**src/rtl/rr_bus_arbiter_if.sv**
```systemverilog
`default_nettype none
// ============================================================================
// Module   : rr_bus_arbiter_if
// Brief    : Request/acknowledge/grant bundle between bus masters, slave and
//            the round-robin arbiter.
// Revision : 1.0 - initial release
// ============================================================================
interface rr_bus_arbiter_if #(
    parameter int N_MASTERS = 3
);
    localparam int ID_W = $clog2(N_MASTERS);

    logic [N_MASTERS-1:0] bus_req;
    logic                 bus_ack;
    logic [N_MASTERS-1:0] bus_grant;
    logic                 grant_valid;
    logic [ID_W-1:0]      grant_id;
    logic                 timeout_err;

    // The arbiter owns the grant side of the bundle
    modport master (
        input  bus_req,
        input  bus_ack,
        output bus_grant,
        output grant_valid,
        output grant_id,
        output timeout_err
    );

    modport slave (
        output bus_req,
        output bus_ack,
        input  bus_grant,
        input  grant_valid,
        input  grant_id,
        input  timeout_err
    );
endinterface
`default_nettype wire

```
**src/rtl/rr_bus_arbiter.sv**
```systemverilog
`default_nettype none
// ============================================================================
// Module   : rr_bus_arbiter
// Brief    : Round-robin bus arbiter holding each grant until bus_ack, with a
//            watchdog that revokes a grant the slave never acknowledges.
// Revision : 1.0 - initial release
// ============================================================================
module rr_bus_arbiter #(
    parameter int N_MASTERS = 3,
    parameter int TIMEOUT   = 16
) (
    input  wire                   clk,
    input  wire                   reset_n,
    rr_bus_arbiter_if.master      bus
);
    localparam int ID_W  = $clog2(N_MASTERS);
    localparam int CNT_W = $clog2(TIMEOUT);

    localparam logic [ID_W-1:0]  c_last_id = ID_W'(N_MASTERS - 1);
    localparam logic [CNT_W-1:0] c_cnt_max = CNT_W'(TIMEOUT - 1);
    localparam logic [N_MASTERS-1:0] c_one = {{(N_MASTERS-1){1'b0}}, 1'b1};

    typedef enum logic [1:0] {
        S_IDLE    = 2'd0,
        S_BUSY    = 2'd1,
        S_RECOVER = 2'd2
    } state_t;

    state_t               r_state;
    logic [N_MASTERS-1:0] r_grant;
    logic                 r_grant_valid;
    logic [ID_W-1:0]      r_grant_id;
    logic                 r_timeout_err;
    logic [CNT_W-1:0]     r_cnt;
    logic [ID_W-1:0]      r_last_owner;

    logic [ID_W-1:0]      w_scan_base;
    logic [ID_W-1:0]      w_scan_idx;
    logic [ID_W-1:0]      w_pick_id;
    logic                 w_any_req;
    logic [N_MASTERS-1:0] w_pick_onehot;

    // On an ack handoff the current owner becomes last_owner in the same edge,
    // so the scan must already start after the granted master.
    assign w_scan_base = (r_state == S_BUSY) ? r_grant_id : r_last_owner;

    always_comb begin
        w_pick_id  = '0;
        w_any_req  = 1'b0;
        w_scan_idx = w_scan_base;
        for (int k = 0; k < N_MASTERS; k++) begin
            w_scan_idx = (w_scan_idx == c_last_id) ? '0 : w_scan_idx + ID_W'(1);
            if (!w_any_req && bus.bus_req[w_scan_idx]) begin
                w_pick_id = w_scan_idx;
                w_any_req = 1'b1;
            end
        end
    end

    assign w_pick_onehot = c_one << w_pick_id;

    always_ff @(posedge clk or negedge reset_n) begin
        if (!reset_n) begin
            r_state       <= S_IDLE;
            r_grant       <= '0;
            r_grant_valid <= 1'b0;
            r_grant_id    <= '0;
            r_timeout_err <= 1'b0;
            r_cnt         <= '0;
            r_last_owner  <= c_last_id;
        end else begin
            r_timeout_err <= 1'b0;
            case (r_state)
                S_IDLE: begin
                    if (w_any_req) begin
                        r_grant       <= w_pick_onehot;
                        r_grant_valid <= 1'b1;
                        r_grant_id    <= w_pick_id;
                        r_cnt         <= '0;
                        r_state       <= S_BUSY;
                    end
                end
                S_BUSY: begin
                    // Ack takes priority over a simultaneous watchdog expiry
                    if (bus.bus_ack) begin
                        r_last_owner <= r_grant_id;
                        r_cnt        <= '0;
                        if (w_any_req) begin
                            r_grant       <= w_pick_onehot;
                            r_grant_valid <= 1'b1;
                            r_grant_id    <= w_pick_id;
                        end else begin
                            r_grant       <= '0;
                            r_grant_valid <= 1'b0;
                            r_grant_id    <= '0;
                            r_state       <= S_IDLE;
                        end
                    end else if (r_cnt == c_cnt_max) begin
                        r_last_owner  <= r_grant_id;
                        r_grant       <= '0;
                        r_grant_valid <= 1'b0;
                        r_grant_id    <= '0;
                        r_timeout_err <= 1'b1;
                        r_cnt         <= '0;
                        r_state       <= S_RECOVER;
                    end else begin
                        r_cnt <= r_cnt + CNT_W'(1);
                    end
                end
                S_RECOVER: begin
                    r_state <= S_IDLE;
                end
                default: begin
                    r_state <= S_IDLE;
                end
            endcase
        end
    end

    assign bus.bus_grant   = r_grant;
    assign bus.grant_valid = r_grant_valid;
    assign bus.grant_id    = r_grant_id;
    assign bus.timeout_err = r_timeout_err;
endmodule
`default_nettype wire

```
**src/flat_wrapper.sv**
```systemverilog
// flat-port wrapper written by rule: the top's interface ports become plain ports
module rr_bus_arbiter_flat 
#(
    parameter int N_MASTERS = 3,
    parameter int TIMEOUT   = 16
)
  (clk, reset_n, bus_bus_req, bus_bus_ack, bus_bus_grant, bus_grant_valid, bus_grant_id, bus_timeout_err);
  rr_bus_arbiter_if #(.N_MASTERS(N_MASTERS)) bus_i ();
  input  wire clk;
  input  wire reset_n;
  input wire logic [$bits(bus_i.bus_req)-1:0] bus_bus_req;
  input wire logic [$bits(bus_i.bus_ack)-1:0] bus_bus_ack;
  output wire logic [$bits(bus_i.bus_grant)-1:0] bus_bus_grant;
  output wire logic [$bits(bus_i.grant_valid)-1:0] bus_grant_valid;
  output wire logic [$bits(bus_i.grant_id)-1:0] bus_grant_id;
  output wire logic [$bits(bus_i.timeout_err)-1:0] bus_timeout_err;
  assign bus_i.bus_req = bus_bus_req;
  assign bus_i.bus_ack = bus_bus_ack;
  assign bus_bus_grant = bus_i.bus_grant;
  assign bus_grant_valid = bus_i.grant_valid;
  assign bus_grant_id = bus_i.grant_id;
  assign bus_timeout_err = bus_i.timeout_err;
  rr_bus_arbiter #(.N_MASTERS(N_MASTERS), .TIMEOUT(TIMEOUT)) u_core (.clk(clk), .reset_n(reset_n), .bus(bus_i));
endmodule
```
**config.mk**
```make
export PLATFORM = asap7
export DESIGN_NAME = rr_bus_arbiter_flat
export DESIGN_NICKNAME = d
export VERILOG_FILES = /design/src/rtl/rr_bus_arbiter_if.sv /design/src/rtl/rr_bus_arbiter.sv /design/src/flat_wrapper.sv
export SDC_FILE = /design/constraint.sdc
export NUM_CORES = 1
export LEC_CHECK = 0
export ABC_CLOCK_PERIOD_IN_PS = 290
export BUFFER_PORTS_ARGS = -buffer_cell BUFx2_ASAP7_75t_R
export CORE_UTILIZATION = 55
export CORNER = TC
export CTS_CLUSTER_SIZE = 30
export DETAILED_ROUTE_END_ITERATION = 7
export PLACE_DENSITY = 0.79
export SLEW_MARGIN = 40
export SYNTH_ARGS = -nofsm -noshare
export SYNTH_HDL_FRONTEND = slang
export SYNTH_SLANG_ARGS = --single-unit
```
**constraint.sdc**
```tcl
# times in ps, capacitances in fF
create_clock -name clk -period 290 [get_ports clk]
set_input_delay 43.5 -clock clk [delete_from_list [all_inputs] [get_ports clk]]
set_output_delay 43.5 -clock clk [all_outputs]
set_load 1 [all_outputs]
```
==> results of run 1 <==
## per-stage QoR
step	area, µm²	setup slack, ps	total power (W)
2_1_floorplan	12.0	41.5	0.000106
3_3_place_gp	13.6	34.7	0.000115
3_5_place_dp	13.6	30.7	0.000116
4_1_cts	13.9	26.8	0.000147
5_1_grt	13.9	19.9	0.000153
6_report	13.9	25.7	0.000147
## power by group through the flow
stage          registers (W)   logic, W  clock network [W]
6_report           0.0000621  0.0000532          0.0000314
5_1_grt            0.0000629  0.0000560          0.0000343
4_1_cts            0.0000621  0.0000533          0.0000319
3_5_place_dp       0.0000634  0.0000527                  0
3_3_place_gp       0.0000629  0.0000524                  0
2_1_floorplan      0.0000622  0.0000435                  0
## logic make-up after synthesis
logic type,synth area share (%)
AND/OR/NAND/NOR,23.6
flip-flops,42.9
AO/OA/AOI/OAI,23.5
other,0.381
buffers and inverters,9.53
## cell usage after synthesis (all sizes together)
cell       count
OR4            1
AOI211         1
DFFASRHQN     13
AO21           7
NOR2           5
AND3           1
AND4           4
AO32           1
BUF            5
OA211          5
TIEHI          1
INV           13
NAND2          5
OR2            1
OAI21          3
AND2           4
AOI221         1
AO22           1
OA21           5
OR3            8
## final cells by class
cell class,instances,area [µm²]
tie cells,13,0.569
inverters,13,0.583
repair buffers,16,1.21
clock buffers,4,0.292
multi-input cells,53,5.41
fillers,113,5.67
well taps,32,0.933
flip-flops and latches,13,4.93
## what timing repair did
item                      in CTS  in global routing
hold buffers                   1                  0
hold endpoints to repair       6                  0
resized for setup              0                  0
## routing by layer
layer | global-route usage, % | up-vias
M7 | 0 | -
M6 | 0 | 0
M5 | 3.65 | 0
M4 | 2.48 | 12
M3 | 12.6 | 66
M2 | 13.4 | 437
M1 | - | 330
## registers in the layout (all words and copies together), names as in the netlist
signal                  flops
u_core.r_last_owner         2
u_core.bus.timeout_err      1
u_core.bus.grant_valid      1
u_core.r_state              2
u_core.r_cnt                4
u_core.bus.grant_id         2
u_core.bus.bus_grant        1
## path summary, 6_finish.rpt
path                                           endpoint                    start  depth (start not counted)
worst max-delay path             u_core.bus.grant_id[1]          u_core.r_cnt[1]                          5
worst min-delay path                    u_core.r_cnt[0]                  reset_n                          2
worst max register to register   u_core.bus.grant_id[1]          u_core.r_cnt[1]                          5
worst min register to register  u_core.bus.bus_grant[0]  u_core.bus.bus_grant[0]                          2
max in group asynchronous        u_core.r_last_owner[1]                  reset_n                          2
min in group clk                 u_core.bus.grant_id[1]           bus_bus_req[2]                          4
==> run metrics, run 1 <==
overall die area 43.1 µm²; crit path max-delay cell type DFFASRHQNx1; post-synth top area share 42.9%; R2R setup slack 26 ps; number of setup violations in the final report 0; die height 6.57 µm; commonest cells after routing, fill and taps aside BUFx2 (17), DFFASRHQNx1 (13), TIEHIx1 (13); worst setup path category flop to flop; # DRC 0; clock power share 21.4%; outcome complete, no violations; Mapped Cells 85; min Tclk post-route 264 ps; final wirelength 199 µm; HP Class primary input to async pin; Detail Route Antenna Nets 0; HPWL Detailed 156 µm; Flop pwr share 42.3%; CTS tree done; synth top area cells DFFASRHQNx1 (43%), OR3x1 (6.1%), AO21x1 (5.3%); DRT iter0 DRCs 6; total congestion overflow 0; Pre-Repair DR Iteration Count 3; Worst Tran Pin Value 61.2 ps; LEAKAGE 8.96 nW; crit-path max FO 8; wire per inst 1.38 µm; top sig layer M5; CTS root buffer BUFx2; relative slew slack 80.9%; sw frac 35.1%; Max Fclk 3780 MHz; Distinct cells, synth 23; most common cell after layout, fill and taps aside BUFx2; syn avg cell area 0.135 µm²; Worst EP required 316 ps; vias 845; I/O Buffers 12; RSZ-0062 raised after global routing no; cell breakdown of the critical path OR4x2 > AND2x4 > AO21x1 > AOI211x1 > AO22x2; CTS max path bufs 2; setup_tns 0 ps; routed length on M4 22 µm; largest net degree at the start of global routing 14; Rows 16; area growth from synthesis to layout 21.4%; CP top delay family compound AO/OA/AOI/OAI gates; Pint 0.0000952 W; fin crit share 91.1%; Starting Density 58.6%; post-synth top area cell DFFASRHQNx1; Crit. End Element flop; H-tree Lvls 1; Num CTS Buffers 3; placed cell count 139; Post-CTS Setup Repair Bufs 0; vias in the first global route 769; M3 wire length 96 µm; Net Switching 0.0000514 W; die width 6.57 µm; Critical Path Start Type flop; P per Cell Area 10500 mW/mm²; GRT Resource Usage Total 6.51%; Arrival @ worst endpoint 290 ps; Hold Fails Final Rpt 0; Synth Cell Area 11.5 µm²; Worst-path clk slew 24 ps; WP buf/inv 0; number of diodes 0; M2 WL 69 µm; Top Ports 13; Slew Viols, Final 0; share of cells above drive strength 1 33.9%; Max VDD drop 3.91 mV; Placeable Area 19.6 µm²; combinational power share 36.3%; clk_skew 2.83 ps; placer congestion estimate 0.509; CTS sink cnt 13; fin cells 144; Finished Core Util 71.1%; post-synthesis sequential area ratio 42.9%; Seq cells post-synth 13; global-route wire length before repair 342 µm; worst skew pair latency 42 ps; CP max stage delay 75 ps; fin nets 119; Max Cap Viol 0; Syn. warnings 1; WHS 14.9 ps; drt via density 5.87
Note: power is estimated with default switching activity, not from simulation.
==> run 2: changes to the inputs <==
--- a/config.mk
+++ b/config.mk
@@ -5,13 +5,13 @@
 export SDC_FILE = /design/constraint.sdc
 export NUM_CORES = 1
 export LEC_CHECK = 0
-export ABC_CLOCK_PERIOD_IN_PS = 290
+export ABC_CLOCK_PERIOD_IN_PS = 240
 export BUFFER_PORTS_ARGS = -buffer_cell BUFx2_ASAP7_75t_R
-export CORE_UTILIZATION = 55
+export CORE_UTILIZATION = 50
 export CORNER = TC
 export CTS_CLUSTER_SIZE = 30
 export DETAILED_ROUTE_END_ITERATION = 7
-export PLACE_DENSITY = 0.79
+export PLACE_DENSITY = 0.75
 export SLEW_MARGIN = 40
 export SYNTH_ARGS = -nofsm -noshare
 export SYNTH_HDL_FRONTEND = slang
==> constraint.sdc (replaced) <==
# times in ps, capacitances in fF
create_clock -name clk -period 240 [get_ports clk]
set_input_delay 36 -clock clk [delete_from_list [all_inputs] [get_ports clk]]
set_output_delay 36 -clock clk [all_outputs]
set_load 1 [all_outputs]
==> run metrics, run 2 (synthesis results as in run 1) <==
outcome complete, no violations; Critical Path Start Type flop; min Tclk post-route 233 ps (-31.4 ps); CTS max path bufs 2 (unchanged); Arrival @ worst endpoint 258 ps (-32 ps); Max VDD drop 5.09 mV (+30%); wire per inst 1.36 µm (-1.3%); RSZ-0062 raised after global routing yes; number of diodes 0 (unchanged); LEAKAGE 10.4 nW (+17%); Slew Viols, Final 0 (unchanged); WP buf/inv 0 (unchanged); DRT iter0 DRCs 15 (+9); Max Cap Viol 0 (unchanged); CP top delay family compound AO/OA/AOI/OAI gates; Starting Density 52.6% (-5.9 points); H-tree Lvls 1 (unchanged); cell breakdown of the critical path OR4x2 > AND2x4 > AO21x2 > AOI211x1 > AO22x2; Placeable Area 21.8 µm² (+11%); fin nets 127 (+6.7%); die height 6.79 µm (+3.4%); CP max stage delay 67 ps (-8 ps); area growth from synthesis to layout 29.2%; placed cell count 146 (+5.0%); Crit. End Element flop; Final Instance Area 14.8 µm² (+6.5%); vias 884 (+4.6%); Most flops, register u_core.r_cnt; CTS sink cnt 13 (unchanged); fin crit share 97.0% (+5.9 points); Worst EP required 266 ps (-51 ps); M3 usage 13.2% (+0.64 points); Worst-path clk slew 25 ps (+2 ps); # DRC 0 (unchanged); placed cell area 14.1 µm² (+3.7%); Top Ports 13 (unchanged); global-route wire length before repair 342 µm (unchanged); Pre-Repair DR Iteration Count 2 (-1); Detail Route Antenna Nets 0 (unchanged); Max Fclk 4290 MHz (+13%); HPWL Detailed 176 µm (+13%); Rows 17 (+1); crit-path max FO 8 (unchanged); Hold Fails Final Rpt 0 (unchanged); number of setup violations in the final report 0 (unchanged); largest net degree at the start of global routing 14 (unchanged); CTS tree done; I/O Buffers 12 (unchanged); clk_skew 2.85 ps (+0.0233 ps); vias in the first global route 837 (+8.8%); worst skew pair latency 42 ps (about the same); worst setup path category flop to flop; overall die area 46.1 µm² (+6.9%); die width 6.79 µm (+3.4%); max reg flops 4 (unchanged); Reg2Reg Launch Point u_core.r_cnt[0]; CTS root buffer BUFx2; commonest cells after routing, fill and taps aside BUFx2 (16), DFFASRHQNx1 (13), TIEHIx1 (13); total congestion overflow 0 (unchanged); M4 Track Usage GR 1.64% (-0.84 points); drt via density 5.74 (-2.2%); fin cells 154 (+6.9%); worst reg2reg path depth 5 (unchanged); Worst Tran Pin Value 57.9 ps (-3.21 ps); most common cell after layout, fill and taps aside BUFx2; placer congestion estimate 0.465 (-8.5%); Num CTS Buffers 3 (unchanged); HP Class primary input to async pin; final wirelength 210 µm (+5.5%); P per Cell Area 13500 mW/mm² (+28%); relative slew slack 81.9% (+1.0 points); share of cells above drive strength 1 39.2% (+5.2 points); GRT Resource Usage Total 6.12% (-0.39 points); crit path max-delay cell type DFFASRHQNx1; M2 Track Usage GR 12.9% (-0.52 points); grt peak-use layer M3; RR Endpoint u_core.bus.grant_id[1]; Finished Core Util 68.0% (-3.1 points); R2R setup slack 7 ps (-19 ps)
==> run 2: routing by layer <==
layer | vias to the layer above | wire (µm) | share of wire (%)
M2 | 479 | 76 | 36
M4 | 10 | 18 | 8.6
M6 | 0 | 0 | 0
M1 | 346 | - | -
M3 | 49 | 105 | 50
M5 | 0 | 9 | 4.3
M7 | - | 0 | 0
==> run 2: final cells by class <==
cell class,count,area [µm²]
Fill cell,122,6.98
Multi-Input combinational cell,53,5.42
Sequential cell,13,4.93
Timing Repair Buffer,24,1.91
Tap cell,34,0.991
Inverter,13,0.583
Tie cell,13,0.569
Clock buffer,4,0.423
==> run 2: worst register-to-register path: stages, from the launching register on <==
cell and delay, ps:
DFFASRHQNx1 67, OR4x2 49, AND2x4 23, AO21x2 35
AOI211x1 19, AO22x2 23
==> run 2: repair_timing <==
action                                 4_1_cts  5_1_grt
setup buffers                                1        2
hold buffers                                 1        0
setup endpoints to repair                    3        2
pin swaps                                    0        3
resized for setup                            1        0
endpoints found under the hold margin       12        0
==> run 2: worst max-delay path by stage <==
stage / startpoint / endpoint / cells after the start
final: u_core.r_cnt[0] / u_core.bus.grant_id[1] / 5
after global routing: u_core.r_cnt[0] / u_core.bus.grant_id[1] / 5
after CTS: u_core.r_cnt[0] / u_core.bus.grant_id[1] / 5
after detailed placement: u_core.r_cnt[2] / u_core.bus.grant_id[1] / 5
after global placement: u_core.r_cnt[2] / u_core.bus.grant_id[1] / 5
after floorplan: u_core.r_cnt[0] / u_core.bus.grant_id[1] / 6
==> run 2: report_power, final <==
part	switching [W]	internal [W]	total, W	leakage, nW
Sequential	0.00000732	0.0000644	0.0000717	2.15
Clock	0.0000214	0.0000302	0.0000516	0.512
Combinational	0.0000355	0.0000407	0.0000761	7.79
==> run 2: per-stage QoR <==
stage	TNS [ps]	hold WS (ps)	setup slack, ps	power (W)
floorplan	-18.5	9.33	-7.74	0.000128
global placement	-4.49	42.3	-3.68	0.000144
detailed placement	-25.9	42.8	-11.3	0.000146
CTS	0	7.15	2.93	0.000199
global route	-1.82	5.72	-1.82	0.000207
finish	0	7.65	7.12	0.000199
==> run 3: changes to the inputs <==
--- a/config.mk
+++ b/config.mk
@@ -5,12 +5,14 @@
 export SDC_FILE = /design/constraint.sdc
 export NUM_CORES = 1
 export LEC_CHECK = 0
+export ABC_AREA = 1
 export ABC_CLOCK_PERIOD_IN_PS = 240
 export BUFFER_PORTS_ARGS = -buffer_cell BUFx2_ASAP7_75t_R
 export CORE_UTILIZATION = 50
 export CORNER = TC
 export CTS_CLUSTER_SIZE = 30
 export DETAILED_ROUTE_END_ITERATION = 7
+export MAX_ROUTING_LAYER = M5
 export PLACE_DENSITY = 0.75
 export SLEW_MARGIN = 40
 export SYNTH_ARGS = -nofsm -noshare
==> run metrics, run 3 <==
total congestion overflow 0 (unchanged); number of setup violations in the final report 3 (+3); GRT Resource Usage Total 8.05% (+1.9 points); worst skew pair latency 42 ps (about the same); Slew Viols, Final 0 (unchanged); share of cells above drive strength 1 37.5% (-1.7 points); Critical Path Start Type flop; Distinct cells, synth 23 (unchanged); CTS tree done; largest net degree at the start of global routing 14 (unchanged); synth top area cells DFFASRHQNx1 (39%), NAND2x1 (9.1%), AO21x1 (7.0%); final wirelength 222 µm (+5.7%); overall die area 49.0 µm² (+6.3%); most common cell in the netlist INVx1; crit-path max FO 5 (-3); wire per inst 1.23 µm (-9.6%); Starting Density 51.8% (-0.79 points); Rows 18 (+1); DRT iter0 DRCs 9 (-6); vias 939 (+6.2%); global-route wire length before repair 388 µm (+13%); die width 7.00 µm (+3.1%); Main synth FF type DFFASRHQNx1; Detail Route Antenna Nets 0 (unchanged); vias in the first global route 929 (+11%); Final Instance Area 17.1 µm² (+15%); post-synthesis sequential area ratio 39.4% (-3.6 points); total power 0.000315 W (+58%); Seq cells post-synth 13 (unchanged); Worst Tran Pin Value 59.2 ps (+1.25 ps); RSZ-0062 raised after global routing yes; relative slew slack 81.5% (-0.39 points); top cells by count, synth INVx1 (18), DFFASRHQNx1 (13), NAND2x1 (13); Placeable Area 24.1 µm² (+11%); max reg flops 4 (unchanged); Post-CTS Setup Repair Bufs 0 (-1); worst setup path category flop to flop; clk_skew 2.92 ps (+0.0723 ps); Max Fclk 3620 MHz (-16%); outcome finished with violations; Max Cap Viol 0 (unchanged); min Tclk post-route 277 ps (+43.6 ps); Worst-path clk slew 24 ps (about the same); HPWL Detailed 191 µm (+8.7%); Arrival @ worst endpoint 302 ps (+43 ps); Hold Fails Final Rpt 0 (unchanged); area growth from synthesis to layout 36.8%; # DRC 0 (unchanged); Max VDD drop 6.41 mV (+26%); fillcell total 141 (+16%); Num CTS Buffers 3 (unchanged); H-tree Lvls 1 (unchanged); syn avg cell area 0.126 µm² (-6.4%); placed cell area 16.6 µm² (+18%); Most flops, register u_core.r_cnt; Crit. End Element flop; post-synth top area cell DFFASRHQNx1; LEAKAGE 12.4 nW (+18%); CTS max path bufs 2 (unchanged); fin crit share 115% (+18 points); fin nets 151 (+19%); pre-CTS WS -38.3 ps (-27.0 ps); CTS root buffer BUFx2; placer congestion estimate 0.546 (+17%); die height 7.00 µm (+3.1%); post-synth top area share 39.4% (-3.6 points); I/O Buffers 12 (unchanged); async set or reset register ratio after synthesis 100% (unchanged); Top Ports 13 (unchanged); violated checks negative setup slack; Worst EP required 265 ps (about the same); Mapped Cells 99 (+16%); CTS sink cnt 13 (unchanged); drt via density 5.22 (-9.1%); number of diodes 0 (unchanged); Pre-Repair DR Iteration Count 2 (unchanged); HP Class primary input to async pin; worst setup margin -36.5 ps (-43.6 ps); Synth Cell Area 12.5 µm² (+9.0%); commonest cells after routing, fill and taps aside INVx1 (17), BUFx2 (17), BUFx3 (16); Syn. warnings 1 (unchanged); P per Cell Area 18400 mW/mm² (+37%)
-- run 3: metal layers --
layer  share of wire [%]  wire, µm  global-route usage (%)  vias up
M1                     -         -                       -      392
M2                    37        83                    13.4      479
M3                    49       109                    12.3       55
M4                   9.0        20                    1.60       13
M5                   4.1         9                    3.01        0
M6                     0         0                       -        0
M7                     0         0                       -        -
-- run 3: cells by family (layout without fill, tap and decap cells) --
kind of cell           after synthesis  after routing  share of synthesized area [%]
AO/OA/AOI/OAI                       24             24                           20.3
other                                1             13                          0.350
AND/OR/NAND/NOR                     38             38                           30.7
flip-flops                          13             13                           39.4
buffers and inverters               23             56                           9.32
-- run 3: path summary, 6_finish.rpt --
check	start	slack, ps	to	cells past startpoint
max in group asynchronous	reset_n	194	u_core.r_last_owner[1]	2
max reg2reg	u_core.r_state[0]	-37	u_core.bus.bus_grant[0]	12
min	reset_n	7	u_core.r_cnt[2]	2
min in group clk	bus_bus_ack	28	u_core.r_cnt[1]	3
min reg2reg	u_core.r_cnt[3]	69	u_core.r_state[1]	2
max	u_core.r_state[0]	-37	u_core.bus.bus_grant[0]	12
-- run 3: timing repair --
item | CTS | global route
pin swaps | 2 | 0
hold buffers | 1 | 0
endpoints found under the setup margin | 3 | 6
resized for setup | 0 | 2
hold endpoints to repair | 12 | 0
-- run 3: where the power goes --
part | switching, W | internal (W) | total, W
Sequential | 0.0000109 | 0.0000703 | 0.0000812
Clock | 0.0000212 | 0.0000169 | 0.0000381
Combinational | 0.000105 | 0.0000902 | 0.000196
Total | 0.000137 | 0.000177 | 0.000315
-- run 3: layout make-up --
class	count	area, µm²	area share, %
tap	36	1.05	6.13
multi-input combinational	62	6.60	38.6
sequential	13	4.93	28.8
inverter	21	1.04	6.05
clock buffer	4	0.292	1.70
tie	13	0.569	3.32
timing repair buffer	31	2.64	15.4
-- run 3: metrics by stage --
| step | instances | utilization [%] | hold slack [ps] | setup TNS (ps) |
|---|---|---|---|---|
| global route | 180 | 70.9 | 7.48 | -124 |
| detailed placement | 175 | 68.7 | 43.0 | -102 |
| global placement | 175 | 68.7 | 42.6 | -86.6 |
| CTS | 180 | 70.2 | 7.31 | -92.0 |
| finish | 180 | 70.9 | 7.40 | -96.7 |
| floorplan | 111 | - | 9.33 | -117 |
-- run 3: critical path: stages (launching register included) --
cell and delay, ps:
DFFASRHQNx1 63, BUFx6f 25, INVx4 10, NAND3x1 10, NAND2x1 25, INVx2 18
NAND2x1 15, OAI21x1 12, NOR2x1 20, NOR2x1 17, AOI21x1 19, NAND2x1 13
OAI21x1 12
